## config.mk

```make
export PLATFORM = asap7
export DESIGN_NAME = port_reader
export DESIGN_NICKNAME = d
export VERILOG_FILES = /design/src/rtl/port_reader.sv
export SDC_FILE = /design/constraint.sdc
export NUM_CORES = 1
export LEC_CHECK = 0
export BUFFER_PORTS_ARGS = -buffer_cell BUFx2_ASAP7_75t_R
export CORE_MARGIN = 1
export CORE_UTILIZATION = 54
export CORNER = TC
export CTS_CLUSTER_DIAMETER = 10
export DETAILED_ROUTE_END_ITERATION = 12
export PLACE_DENSITY = 0.73
export SLEW_MARGIN = 20
export SYNTH_ARGS = -nofsm -noshare
export SYNTH_HDL_FRONTEND = slang
export SYNTH_SLANG_ARGS = --single-unit
```

## constraint.sdc

```tcl
# times in ps, capacitances in fF
create_clock -name iclk -period 380 [get_ports iclk]
set_clock_uncertainty 5 [all_clocks]
set_input_delay 19 -clock iclk [delete_from_list [all_inputs] [get_ports iclk]]
set_output_delay 19 -clock iclk [all_outputs]
set_load 0.5 [all_outputs]
```

## src/rtl/port_reader.sv

```systemverilog
// Per-output-port packet reader: queues {length, pointer} descriptors and streams each packet out of the shared RAM.
// Optional macro PORT_READER_FREE_EN adds o_free_valid/o_free_ptr to return each finished packet's start pointer.
module port_reader #(
    parameter int pFIFO_WIDTH = 8,
    parameter int pDEPTH_RAM  = 256,
    parameter int pDATA_WIDTH = 8,
    parameter int pDESC_DEPTH = 4,
    localparam int AW = $clog2(pDEPTH_RAM)
) (
    input  logic                        iclk,
    input  logic                        irst,
    input  logic                        i_desc_valid,
    input  logic [pFIFO_WIDTH+AW-1:0]   i_desc,
    output logic                        o_desc_full,
    output logic                        o_desc_drop,
    output logic                        o_ram_rd_en,
    output logic [AW-1:0]               o_ram_addr,
    input  logic [pDATA_WIDTH-1:0]      i_ram_data,
    output logic [pDATA_WIDTH-1:0]      o_data,
    output logic                        o_valid,
    output logic                        o_sop,
    output logic                        o_eop,
    input  logic                        i_ready,
`ifdef PORT_READER_FREE_EN
    output logic                        o_free_valid,
    output logic [AW-1:0]               o_free_ptr,
`endif
    output logic                        o_busy
);

    localparam int DW = pFIFO_WIDTH + AW;
    localparam int PW = $clog2(pDESC_DEPTH);
    localparam int CW = PW + 1;

    localparam logic [1:0] ST_IDLE = 2'd0;
    localparam logic [1:0] ST_LOAD = 2'd1;
    localparam logic [1:0] ST_READ = 2'd2;

    logic [DW-1:0]          desc_mem [pDESC_DEPTH];
    logic [PW-1:0]          wr_ptr;
    logic [PW-1:0]          rd_ptr;
    logic [CW-1:0]          count;
    logic                   drop_q;
    logic                   full;
    logic                   wr_en;
    logic                   pop;
    logic [DW-1:0]          head;

    logic [1:0]             state;
    logic [pFIFO_WIDTH-1:0] len_q;
    logic [AW-1:0]          ptr_q;
    logic [AW-1:0]          addr_q;
    logic [pFIFO_WIDTH-1:0] remaining_q;
    logic                   first_q;

    logic                   rd_en;
    logic                   last_rd;
    logic                   valid_q;
    logic                   sop_q;
    logic                   eop_q;
`ifdef PORT_READER_FREE_EN
    logic                   free_valid_q;
    logic [AW-1:0]          free_ptr_q;
`endif

    assign full    = (count == CW'(pDESC_DEPTH));
    assign wr_en   = i_desc_valid && !full;
    assign pop     = (state == ST_IDLE) && (count != '0);
    assign head    = desc_mem[rd_ptr];
    assign rd_en   = (state == ST_READ) && i_ready && !irst;
    assign last_rd = rd_en && (remaining_q == pFIFO_WIDTH'(1));

    always_ff @(posedge iclk) begin
        if (wr_en) begin
            desc_mem[wr_ptr] <= i_desc;
        end
    end

    // A write while full is refused even if the FSM pops in the same cycle.
    always_ff @(posedge iclk) begin
        if (irst) begin
            wr_ptr <= '0;
            rd_ptr <= '0;
            count  <= '0;
            drop_q <= 1'b0;
        end else begin
            if (wr_en) begin
                wr_ptr <= wr_ptr + PW'(1);
            end
            if (pop) begin
                rd_ptr <= rd_ptr + PW'(1);
            end
            count  <= count + CW'(wr_en) - CW'(pop);
            drop_q <= i_desc_valid && full;
        end
    end

    always_ff @(posedge iclk) begin
        if (irst) begin
            state       <= ST_IDLE;
            len_q       <= '0;
            ptr_q       <= '0;
            addr_q      <= '0;
            remaining_q <= '0;
            first_q     <= 1'b0;
        end else begin
            case (state)
                ST_IDLE: begin
                    if (pop) begin
                        len_q <= head[DW-1 -: pFIFO_WIDTH];
                        ptr_q <= head[AW-1:0];
                        state <= ST_LOAD;
                    end
                end
                ST_LOAD: begin
                    if (len_q == '0) begin
                        state <= ST_IDLE;
                    end else begin
                        addr_q      <= ptr_q;
                        remaining_q <= len_q;
                        first_q     <= 1'b1;
                        state       <= ST_READ;
                    end
                end
                ST_READ: begin
                    if (rd_en) begin
                        addr_q      <= addr_q + AW'(1);
                        remaining_q <= remaining_q - pFIFO_WIDTH'(1);
                        first_q     <= 1'b0;
                        if (remaining_q == pFIFO_WIDTH'(1)) begin
                            state <= ST_IDLE;
                        end
                    end
                end
                default: state <= ST_IDLE;
            endcase
        end
    end

    // Framing bits travel with the read so they line up with the RAM's one-cycle latency.
    always_ff @(posedge iclk) begin
        if (irst) begin
            valid_q <= 1'b0;
            sop_q   <= 1'b0;
            eop_q   <= 1'b0;
        end else begin
            valid_q <= rd_en;
            sop_q   <= rd_en && first_q;
            eop_q   <= last_rd;
        end
    end

`ifdef PORT_READER_FREE_EN
    always_ff @(posedge iclk) begin
        if (irst) begin
            free_valid_q <= 1'b0;
            free_ptr_q   <= '0;
        end else begin
            free_valid_q <= last_rd || ((state == ST_LOAD) && (len_q == '0));
            if (last_rd || ((state == ST_LOAD) && (len_q == '0))) begin
                free_ptr_q <= ptr_q;
            end
        end
    end

    assign o_free_valid = free_valid_q;
    assign o_free_ptr   = free_ptr_q;
`endif

    // RAM output is already registered; gating with valid keeps o_data at zero between words and in reset.
    assign o_data      = valid_q ? i_ram_data : '0;
    assign o_valid     = valid_q;
    assign o_sop       = sop_q;
    assign o_eop       = eop_q;
    assign o_ram_rd_en = rd_en;
    assign o_ram_addr  = rd_en ? addr_q : '0;
    assign o_desc_full = full;
    assign o_desc_drop = drop_q;
    assign o_busy      = (state != ST_IDLE);

endmodule

```

# Yosys cells after proc, flatten, opt, wreduce, memory -nomap -nowiden
# Memory sizes are Yosys's and may differ from the RTL's. A register that Yosys moved wholly into a read port is not among the register bits.
# Index checks and enable logic that the tools add are counted.
[word_totals]
regBits = 30
ram_bits = 64
in_bits = 28
output_inout_bits = 23
word_cells = 61
n_memories = 1
[op_classes]
n_addsub = 6
n_eq_ne = 8
mux = 18
reduce_logical = 17
[memory_table]
columns = ["memory", "words", "width", "rd", "rd_ports_with_merged_regs", "wr", "line_no", "text"]
rows = [
  ["desc_mem", 4, 16, 1, 1, 1, "39", "logic [DW-1:0] desc_mem [pDESC_DEPTH];"],
]
[op_table]
columns = ["operator", "count"]
rows = [
  ["two-way mux 8 bit", 6],
  ["case mux 8 bit (2 select lines)", 2],
  ["adder 8 x 1 -> 8 bit (second input constant)", 1],
  ["equality test 8 x 1 -> 1 bit (second input constant)", 1],
  ["zero test 8 bit", 1],
  ["two-way mux 2 bit", 4],
  ["subtractor 8 x 1 -> 8 bit (second input constant)", 1],
  ["logical AND 1 bit", 7],
  ["!= test 2 bit (second input constant)", 3],
  ["case mux 2 bit (3 select lines)", 1],
  ["AND reduction 3 bit", 2],
  ["adder 2 x 1 -> 2 bit (second input constant)", 2],
  ["two-way mux 1 bit", 4],
  ["nonzero test 2 bit", 2],
  ["adder 3 x 1 -> 3 bit", 1],
  ["equality test 3 bit (second input constant)", 1],
  ["nonzero test 3 bit", 1],
  ["subtractor 3 x 1 -> 3 bit", 1],
  ["equality test 2 x 1 -> 1 bit (second input constant)", 1],
  ["equality test 2 bit (second input constant)", 1],
  ["zero test 1 bit", 2],
  ["zero test 2 bit", 1],
  ["!= test 2 x 1 -> 1 bit (second input constant)", 1],
  ["case mux 1 bit (2 select lines)", 1],
  ["AND reduction 2 bit", 1],
]

# Depth between registers and ports, before layout
# Gate-level depths: netlist of the first run.
[depth]
ltp_word = 5
ltp_mapped = 8
depth_no_buf = 6

# Least setup slack after synthesis of the first run
# Ideal clock, no wire load.
[synth_timing]
path_type = "register to register"
startpoint = "reg state[1]"
endpoint = "reg remaining_q[0]"
setup_time_ps = 21.6
arrival_ps = 264.0
t_required_ps = 353.4
path_slack_ps = 89.4
stages_incl_launch_ff = 7
n_path_buf = 1
period_less_slack_ps = 290.6
path_cell_list = "DFFHQNx1 INVx1 AOI211x1 NOR2x1 BUFx6f OR3x1 AOI21x1"
[synth_via]
elab_chain_cells = 5
elab_cells_between_ends = 9
classes_between = "eq/ne (4); mux (1); reduce/logical (4)"
[synth_lines]
columns = ["element", "line_no", "text"]
rows = [
  ["start, declared", "49", "logic [1:0] state;"],
  ["start signal, assigned", "100", "state <= ST_IDLE;"],
  ["start signal, assigned", "112", "state <= ST_LOAD;"],
  ["start signal, assigned", "117", "state <= ST_IDLE;"],
  ["equality test 2 bit", "70, 107", ""],
  ["logical AND 1 bit (2 in series)", "70", "assign rd_en = (state == ST_READ) && i_ready && !irst;"],
  ["!= test 2 bit (no line)", "--", ""],
  ["AND reduction 3 bit (no line)", "--", ""],
  ["end signal, assigned", "120", "remaining_q <= len_q;"],
  ["end signal, assigned", "128", "remaining_q <= remaining_q - pFIFO_WIDTH'(1);"],
  ["end, declared", "53", "logic [pFIFO_WIDTH-1:0] remaining_q;"],
]
# Parallel ways exist; a longest one is shown, timed or not.
# A chain may end at the register's enable or synchronous reset.

# Worst setup path after layout of the first run
[layout_timing]
startpoint = "reg state[0]"
endpoint = "out o_ram_addr[3]"
[layout_via]
elab_chain_cells = 4
[layout_lines]
columns = ["element", "line_no", "text"]
rows = [
  ["equality test 2 bit", "70", ""],
  ["logical AND 1 bit (2 in series)", "70", ""],
  ["two-way mux 8 bit", "176", "assign o_ram_addr = rd_en ? addr_q : '0;"],
  ["end, declared", "17", "output logic [AW-1:0] o_ram_addr,"],
]
# No other way between the ends.

==> results_dict.tcl, run 1 <==
set metrics [dict create \
    p_per_area_mw_per_mm2 17000 \
    die_area_um2 191 \
    worst_slew_pin_slew_ps 173 \
    critPathLaunchType "flip-flop" \
    drtIter0Drc 128 \
    synth_adder_area_share_pct 0 \
    final_common_cell "DFFHQNx1" \
    synth_area_um2 75.4 \
    ant_nets 0 \
    crit_path_end_kind "output pin" \
    tritoncts.num_buffers 9 \
    status "completed" \
    timing.fmax_mhz 2970 \
    crit_arrival_ps 312 \
    place_congestion 0.541 \
    post-route-min-period_ps 336 \
    cts_resized 0 \
    synth_comb_area_leader "compound AO/OA/AOI/OAI gates" \
    finalSetupViolCount 0 \
    slew_viol_final 0 \
    grt_usage_pct 8.28 \
    synthTopCellsByArea "DFFHQNx1 43%, AO21x1 12%, NOR2x1 9.4%, OA211x2 6.0%, AND2x2 4.3%" \
    critical_path_class "flip-flop to output pin" \
    numClockSinks 110 \
    syn_avg_cell_area_um2 0.127 \
    hold_path.class "primary input to flip-flop" \
    grt_pass1_vias 4683 \
    leakagePower_nw 74.2 \
    synthSimpleGateAreaFrac_pct 22.7 \
    grt-ovfl-total 0 \
    synth-xor-area-share_pct 0.851 \
    synth_compound_area_share_pct 26.4 \
    vias_per_cell 6.76 \
    layout-drive-gt1-share_pct 34.7 \
    synth_fp_nets 623 \
    grt_pass1_wl_um 2120 \
    cts.clk_slew.worst_paths_ps 31 \
    critPathRequiredTime_ps 356 \
    tns_ps 0 \
    area_growth_pct 13.7 \
    ys_seq_area_share_pct 42.5 \
    synth.largest_area_cell "DFFHQNx1" \
    die_h_um 13.8 \
    ios 51 \
    nets 711 \
    rsz0062_at_grt "false" \
    cap_violations 0 \
    n_antenna_cell 0 \
    place_area_um2 79.7 \
    clk_latency_ps 68 \
    cts_tree "done" \
    synth_warnings 1 \
    drtPass1Iterations 4 \
    initial_core_util_pct 55.2 \
    wl_per_cell_um 1.65 \
    fin_area_um2 85.7 \
    peakVddDrop_v 0.00474 \
    die_w_um 13.8 \
    cts-htree-levels 3 \
    post-dp-hpwl_um 874 \
    num_vias 5236 \
    hold_violations 0 \
    synth.top_cell.area_share_pct 42.5 \
    routed_wirelength_um 1280 \
    core_region_area_um2 137 \
    cp_max_fo 16 \
    final_cell_mix "109 x DFFHQNx1, 105 x BUFx2, 104 x AO21x1" \
    grt_max_degree 46 \
    yosysUniqueCellTypes 28 \
    ys_ff_latch 110 \
    relSlewSlack_pct 46.0 \
    std_cell_rows 43 \
    io_buffers 50 \
    period_share_pct 88.5 \
    drc 0 \
    cts-root-buf "BUFx4" \
    clockBufferDepth 2 \
    syn_inst 595 \
]
==> cells by family after synthesis <==
kind of cell    count (synthesis)
compound gates                193
simple gates                  191
flops                         110
buf+inv                        97
xor+xnor                        4
==> cell usage after synthesis (all sizes together) <==
cell    number
AND2        37
AND3        11
AND4         6
AO21       104
AOI21       12
AOI211       8
AOI221       1
BUF         35
DFFHQN     110
INV         62
NAND2       33
NOR2        81
NOR3         2
OA21        19
OA211       39
OA22         4
OAI21        4
OAI22        2
OR2          3
OR3         12
OR4          5
OR5          1
XNOR2        4
==> report_power, final <==
group          internal, W  switching [W]
combinational     0.000312       0.000264
clock             0.000104       0.000114
sequential        0.000559       0.000106
total             0.000975       0.000484
==> registers in the layout, summed over array words and instances (netlist names) <==
name         flops
state            2
count            3
o_desc_drop      1
len_q            8
o_sop            1
rd_ptr           2
desc_mem        64
first_q          1
ptr_q            8
addr_q           8
o_valid          1
wr_ptr           2
o_eop            1
remaining_q      8
==> layout make-up <==
| type | count | area, um^2 |
|---|---|---|
| Clock inverter | 3 | 0.248 |
| Fill cell | 738 | 50.9 |
| Tap cell | 86 | 2.51 |
| Timing Repair Buffer | 112 | 8.47 |
| Clock buffer | 13 | 1.94 |
| Inverter | 62 | 2.78 |
| Multi-Input combinational cell | 388 | 37.7 |
| Sequential cell | 110 | 32.1 |
==> routing by layer <==
metal / GRT usage, % / routed length, um
M2: 20.5 / 545
M3: 15.4 / 589
M4: 2.04 / 113
M5: 2.62 / 29
M6: 0 / 0
M7: 0 / 0
==> path summary, 6_finish.rpt <==
| check | slack [ps] | endpoint | startpoint | cells past startpoint |
|---|---|---|---|---|
| worst min-delay path | 2 | desc_mem[3][8] | i_desc[8] | 4 |
| worst max-delay path | 44 | o_ram_addr[3] | state[0] | 5 |
| worst max register to register | 48 | addr_q[6] | state[1] | 5 |
| worst min register to register | 52 | ptr_q[4] | ptr_q[4] | 1 |
==> through the flow <==
stage               instances  hold WS (ps)  util [%]  total power, W  setup slack, ps
floorplan                 595          15.9         -         0.00119             89.4
global placement          705          40.7      58.3         0.00124             58.5
detailed placement        705          41.6      58.3         0.00124             55.3
CTS                       766       0.00673      62.3         0.00146             42.0
global route              774        0.0319      62.7         0.00151             29.5
finish                    774          2.09      62.7         0.00146             43.9
==> worst max-delay path: stages (launching register included) <==
cell	delay, ps
DFFHQNx1	94
INVx3	19
OR4x2	61
INVx4	27
AND2x2	26
BUFx2	17
==> timing repair <==
action | in CTS | in global routing
endpoints found under the hold margin | 82 | 21
setup buffers | 0 | 0
hold buffers | 45 | 8
No activity file was read; power rests on OpenSTA's default activity.
==> run 2: changes to the inputs <==
--- a/config.mk
+++ b/config.mk
@@ -5,13 +5,14 @@
 export SDC_FILE = /design/constraint.sdc
 export NUM_CORES = 1
 export LEC_CHECK = 0
-export BUFFER_PORTS_ARGS = -buffer_cell BUFx2_ASAP7_75t_R
+export ABC_CLOCK_PERIOD_IN_PS = 380
 export CORE_MARGIN = 1
 export CORE_UTILIZATION = 54
 export CORNER = TC
 export CTS_CLUSTER_DIAMETER = 10
 export DETAILED_ROUTE_END_ITERATION = 12
-export PLACE_DENSITY = 0.73
+export DONT_BUFFER_PORTS = 1
+export PLACE_DENSITY = 0.7
 export SLEW_MARGIN = 20
 export SYNTH_ARGS = -nofsm -noshare
 export SYNTH_HDL_FRONTEND = slang
==> results_dict.tcl, run 2 (synthesis results as in run 1) <==
set metrics [dict create \
    status "completed" \
    finalSetupViolCount 0 \
    die_w_um 13.8 \
    pwr-share-comb_pct 41.4 \
    die_area_um2 191 \
    hold_path.class "primary input to flip-flop" \
    die_h_um 13.8 \
    nets 700 \
    post-route-min-period_ps 332 \
    tritoncts.num_buffers 9 \
    worst_slew_pin_slew_ps 174 \
    largest_reg_flops 64 \
    hold_path.startpoint "irst" \
    numClockSinks 110 \
    reg2reg_to "addr_q[6]" \
    routed_wirelength_um 1340 \
    crit_arrival_ps 392 \
    num_vias 5100 \
    p_per_area_mw_per_mm2 17000 \
    layout-drive-gt1-share_pct 33.6 \
    ant_nets 0 \
    drc 0 \
    core_region_area_um2 137 \
    hold_violations 0 \
    vias_per_cell 6.69 \
    slew_viol_final 0 \
    wl_per_cell_um 1.75 \
    worstHoldEndpoint "addr_q[2]" \
    reg2reg_from "state[0]" \
    grt_pass1_wl_um 2200 \
    placed_cells 656 \
    place_congestion 0.558 \
    worst_hold_slack_ps 8.05 \
    p_clk_share_pct 12.4 \
    rrSetupSlack_ps 48 \
    clockBufferDepth 2 \
    grt_usage_pct 8.71 \
    peakVddDrop_v 0.00544 \
    path_cells "INVx3 -> OR4x2 -> INVx4 -> NOR2x1 -> AO21x1 -> OA211x2" \
    n_antenna_cell 0 \
    drtPass1Iterations 4 \
    cap_violations 0 \
    swShare_pct 33.7 \
    io_buffers 0 \
    critical_path_class "flip-flop to flip-flop" \
    grt_pass1_vias 4787 \
    critPathMaxStageDelay_ps 96 \
    hold_depth 3 \
    slowest_stage "DFFHQNx1" \
    ios 51 \
    intPower_w 0.000951 \
    power.switching_w 0.000482 \
    timing.fmax_mhz 3010 \
    leakagePower_nw 71.2 \
    cts-root-buf "BUFx4" \
    cts.clk_slew.worst_paths_ps 29 \
    critPathLaunchType "flip-flop" \
    largest-register "desc_mem" \
    post-cts-setup-buffers 0 \
    initial_core_util_pct 55.2 \
    drtIter0Drc 122 \
    final_common_cell "DFFHQNx1" \
    final_cells 762 \
    cts-htree-levels 3 \
    clk_latency_ps 68 \
    crit_path_end_kind "flip-flop" \
    post-dp-hpwl_um 863 \
    cp_max_fo 16 \
    rsz0062_at_grt "false" \
    grt_max_degree 42 \
    period_share_pct 87.4 \
    critPathRequiredTime_ps 440 \
    area_growth_pct 11.8 \
    cts_tree "done" \
    p_seq_share_pct 46.3 \
    reg2reg_depth 6 \
    std_cell_rows 43 \
    final_cell_mix "109 x DFFHQNx1, 104 x AO21x1, 92 x BUFx2" \
    tns_ps 0 \
    relSlewSlack_pct 45.5 \
    grt-ovfl-total 0 \
]
-- run 2: cell count changes in the layout (fill, tap and decap cells not counted) --
| cell | before | now |
|---|---|---|
| BUFx10 | 0 | 1 |
| BUFx2 | 105 | 92 |
| BUFx24 | 2 | 0 |
| BUFx3 | 6 | 8 |
| BUFx4f | 0 | 2 |
| BUFx6f | 3 | 2 |
| INVx3 | 3 | 2 |
-- run 2: cell type report --
cell class | instances | area (um^2)
inverter | 62 | 2.78
clock buffer | 13 | 1.43
timing repair buffer | 101 | 7.63
sequential | 110 | 32.1
clock inverter | 2 | 0.175
multi-input combinational | 388 | 37.7
tap | 86 | 2.51
fill | 696 | 52.4
-- run 2: critical path, delay by kind of cell (launching register included) --
kind	cells	cell delay, ps
flops	1	96
simple gates	2	110
compound gates	2	68
buf+inv	2	47
-- run 2: per-stage QoR --
step | utilization, % | total power, W | setup slack, ps | instance area, um^2
final | 61.7 | 0.00143 | 48.0 | 84.3
after global routing | 61.7 | 0.00149 | 33.9 | 84.3
after CTS | 61.7 | 0.00144 | 49.5 | 84.3
after detailed placement | 55.7 | 0.00123 | 51.5 | 76.1
after global placement | 55.7 | 0.00122 | 55.4 | 76.1
after floorplan | - | 0.00119 | 89.4 | 75.4
-- run 2: power by group through the flow --
stage                     combinational [W]  sequential (W)  clock, W
after floorplan                    0.000531        0.000662         0
after global placement             0.000548        0.000677         0
after detailed placement           0.000552        0.000679         0
after CTS                          0.000592        0.000663  0.000180
after global routing               0.000625        0.000671  0.000190
final                              0.000593        0.000663  0.000177
-- run 2: repair_timing --
| item | CTS | global route |
|---|---|---|
| endpoints found under the hold margin | 90 | 0 |
| gates resized for setup | 0 | 0 |
| hold buffers | 91 | 0 |
-- run 2: per-layer routing --
metal / vias up / GRT usage [%] / wire, um
M4: 35 / 2.27 / 92
M7: - / 0 / 0
M2: 2702 / 20.7 / 579
M1: 2142 / - / -
M6: 0 / 0 / 0
M3: 221 / 16.9 / 629
M5: 0 / 2.75 / 36
-- run 2: worst max-delay path by stage --
stage,start,endpoint,cells past startpoint
final,state[0],addr_q[6],6
after global routing,state[0],addr_q[4],6
after CTS,state[0],addr_q[4],6
after detailed placement,state[0],remaining_q[0],6
after global placement,state[0],remaining_q[1],6
after floorplan,state[1],remaining_q[0],6
==> run 3: changes to the inputs <==
--- a/config.mk
+++ b/config.mk
@@ -7,12 +7,12 @@
 export LEC_CHECK = 0
 export ABC_CLOCK_PERIOD_IN_PS = 380
 export CORE_MARGIN = 1
-export CORE_UTILIZATION = 54
+export CORE_UTILIZATION = 42
 export CORNER = TC
 export CTS_CLUSTER_DIAMETER = 10
 export DETAILED_ROUTE_END_ITERATION = 12
 export DONT_BUFFER_PORTS = 1
-export PLACE_DENSITY = 0.7
+export PLACE_DENSITY = 0.57
 export SLEW_MARGIN = 20
 export SYNTH_ARGS = -nofsm -noshare
 export SYNTH_HDL_FRONTEND = slang
==> results_dict.tcl, run 3 (synthesis results as in run 1) <==
set metrics [dict create \
    cts-root-buf "BUFx4" \
    cts-htree-levels 3 \
    layout-drive-gt1-share_pct 34.2 \
    critical_path_class "flip-flop to flip-flop" \
    multi_input_area_um2 37.7 \
    cp_max_fo 16 \
    peakVddDrop_v 0.00377 \
    worst_slew_pin_slew_ps 179 \
    final_cells 780 \
    tritoncts.num_buffers 9 \
    period_share_pct 90.5 \
    final_common_cell "DFFHQNx1" \
    crit_arrival_ps 399 \
    std_cell_rows 49 \
    rsz0062_at_grt "false" \
    wl_m3_um 651 \
    grt_usage_pct 7.25 \
    drtPass1Iterations 4 \
    cts_resized 0 \
    grt_pass1_vias 4783 \
    vias_per_cell 6.62 \
    post-route-min-period_ps 344 \
    hold_path.class "primary input to flip-flop" \
    area_growth_pct 13.5 \
    grt-ovfl-total 0 \
    largest_reg_flops 64 \
    slew_viol_final 0 \
    cp.buffers_inverters 3 \
    hold_violations 0 \
    grt_max_degree 39 \
    cts.clk_slew.worst_paths_ps 31 \
    cts_tree "done" \
    leakagePower_nw 72.7 \
    initial_core_util_pct 42.7 \
    wl_m4_um 85 \
    num_vias 5167 \
    path_cells "INVx3 -> OR4x2 -> INVx4 -> NOR2x1 -> AO21x1 -> AOI21x1 -> BUFx2" \
    p_per_area_mw_per_mm2 17200 \
    seq_area_um2 32.1 \
    status "completed" \
    core_region_area_um2 176 \
    die_w_um 15.4 \
    post-dp-hpwl_um 909 \
    clk_latency_ps 67 \
    die_h_um 15.4 \
    drt-m2-wl_um 626 \
    cap_violations 0 \
    routed_wirelength_um 1400 \
    wl_per_cell_um 1.79 \
    slowest_stage "DFFHQNx1" \
    die_area_um2 237 \
    largest-register "desc_mem" \
    clockBufferDepth 2 \
    crit_family "simple AND/OR/NAND/NOR gates" \
    relSlewSlack_pct 43.9 \
    critPathLaunchType "flip-flop" \
    tns_ps 0 \
    ant_nets 0 \
    n_fill_cell 923 \
    io_buffers 0 \
    critPathMaxStageDelay_ps 97 \
    place_congestion 0.542 \
    timing.fmax_mhz 2910 \
    crit_path_end_kind "flip-flop" \
    numClockSinks 110 \
    grt_pass1_wl_um 2270 \
    finalPower_w 0.00148 \
    drc 0 \
    placed_cells 670 \
    nets 705 \
    drtIter0Drc 70 \
    ios 51 \
    final_cell_mix "109 x DFFHQNx1, 104 x AO21x1, 97 x BUFx2" \
    critPathRequiredTime_ps 435 \
    n_antenna_cell 0 \
    finalSetupViolCount 0 \
]
run 3: cell count changes in the layout (fill, tap and decap cells not counted), sizes merged:
cell / change
BUF: +7
INV: -1
run 3: worst reg2reg max path, delay by kind of cell, from the launching register on:
family	cells	stage delay [ps]
compound gates	2	50
buf+inv	3	72
flops	1	97
simple gates	2	113
run 3: layout make-up:
| cell class | instances | area share [%] |
|---|---|---|
| clock inverter | 1 | 0.0852 |
| timing repair buffer | 106 | 9.44 |
| clock buffer | 15 | 2.32 |
| sequential | 110 | 37.5 |
| inverter | 62 | 3.25 |
| tap | 98 | 3.34 |
| multi-input combinational | 388 | 44.1 |
run 3: report_power, final:
part	total (W)	switching [W]	internal [W]
Combinational	0.000597	0.000269	0.000328
Clock	0.000210	0.000110	0.0000998
Sequential	0.000668	0.000109	0.000559
run 3: per-stage QoR:
step                      cell area, um^2  setup WS, ps  util [%]  hold WS (ps)
after CTS                            85.1          36.0      48.2         0.237
after floorplan                      75.4          89.4         -          15.9
final                                85.6          36.1      48.5          4.29
after detailed placement             76.6          48.8      43.4          11.7
after global routing                 85.6          19.6      48.5         0.806
after global placement               76.6          56.9      43.4          12.0
run 3: path summary, 6_finish.rpt:
check	start	to	slack [ps]	cells past startpoint
worst max-delay path	state[0]	addr_q[5]	36	7
worst min-delay path	i_desc[12]	desc_mem[0][12]	4	4
worst max register to register	state[0]	addr_q[5]	36	7
worst min register to register	ptr_q[4]	ptr_q[4]	53	1
run 3: timing repair:
action,CTS,global route
endpoints found under the hold margin,90,15
hold buffers,88,6
setup buffers,0,0
run 3: metal layers:
layer  GRT usage (%)  up-vias  part of all wire [%]
M7                 0        -                     0
M6                 0        0                     0
M5              2.25        0                   2.4
M4              1.83       28                   6.1
M3              14.0      205                    47
M2              17.2     2781                    45
M1                 -     2153                     -
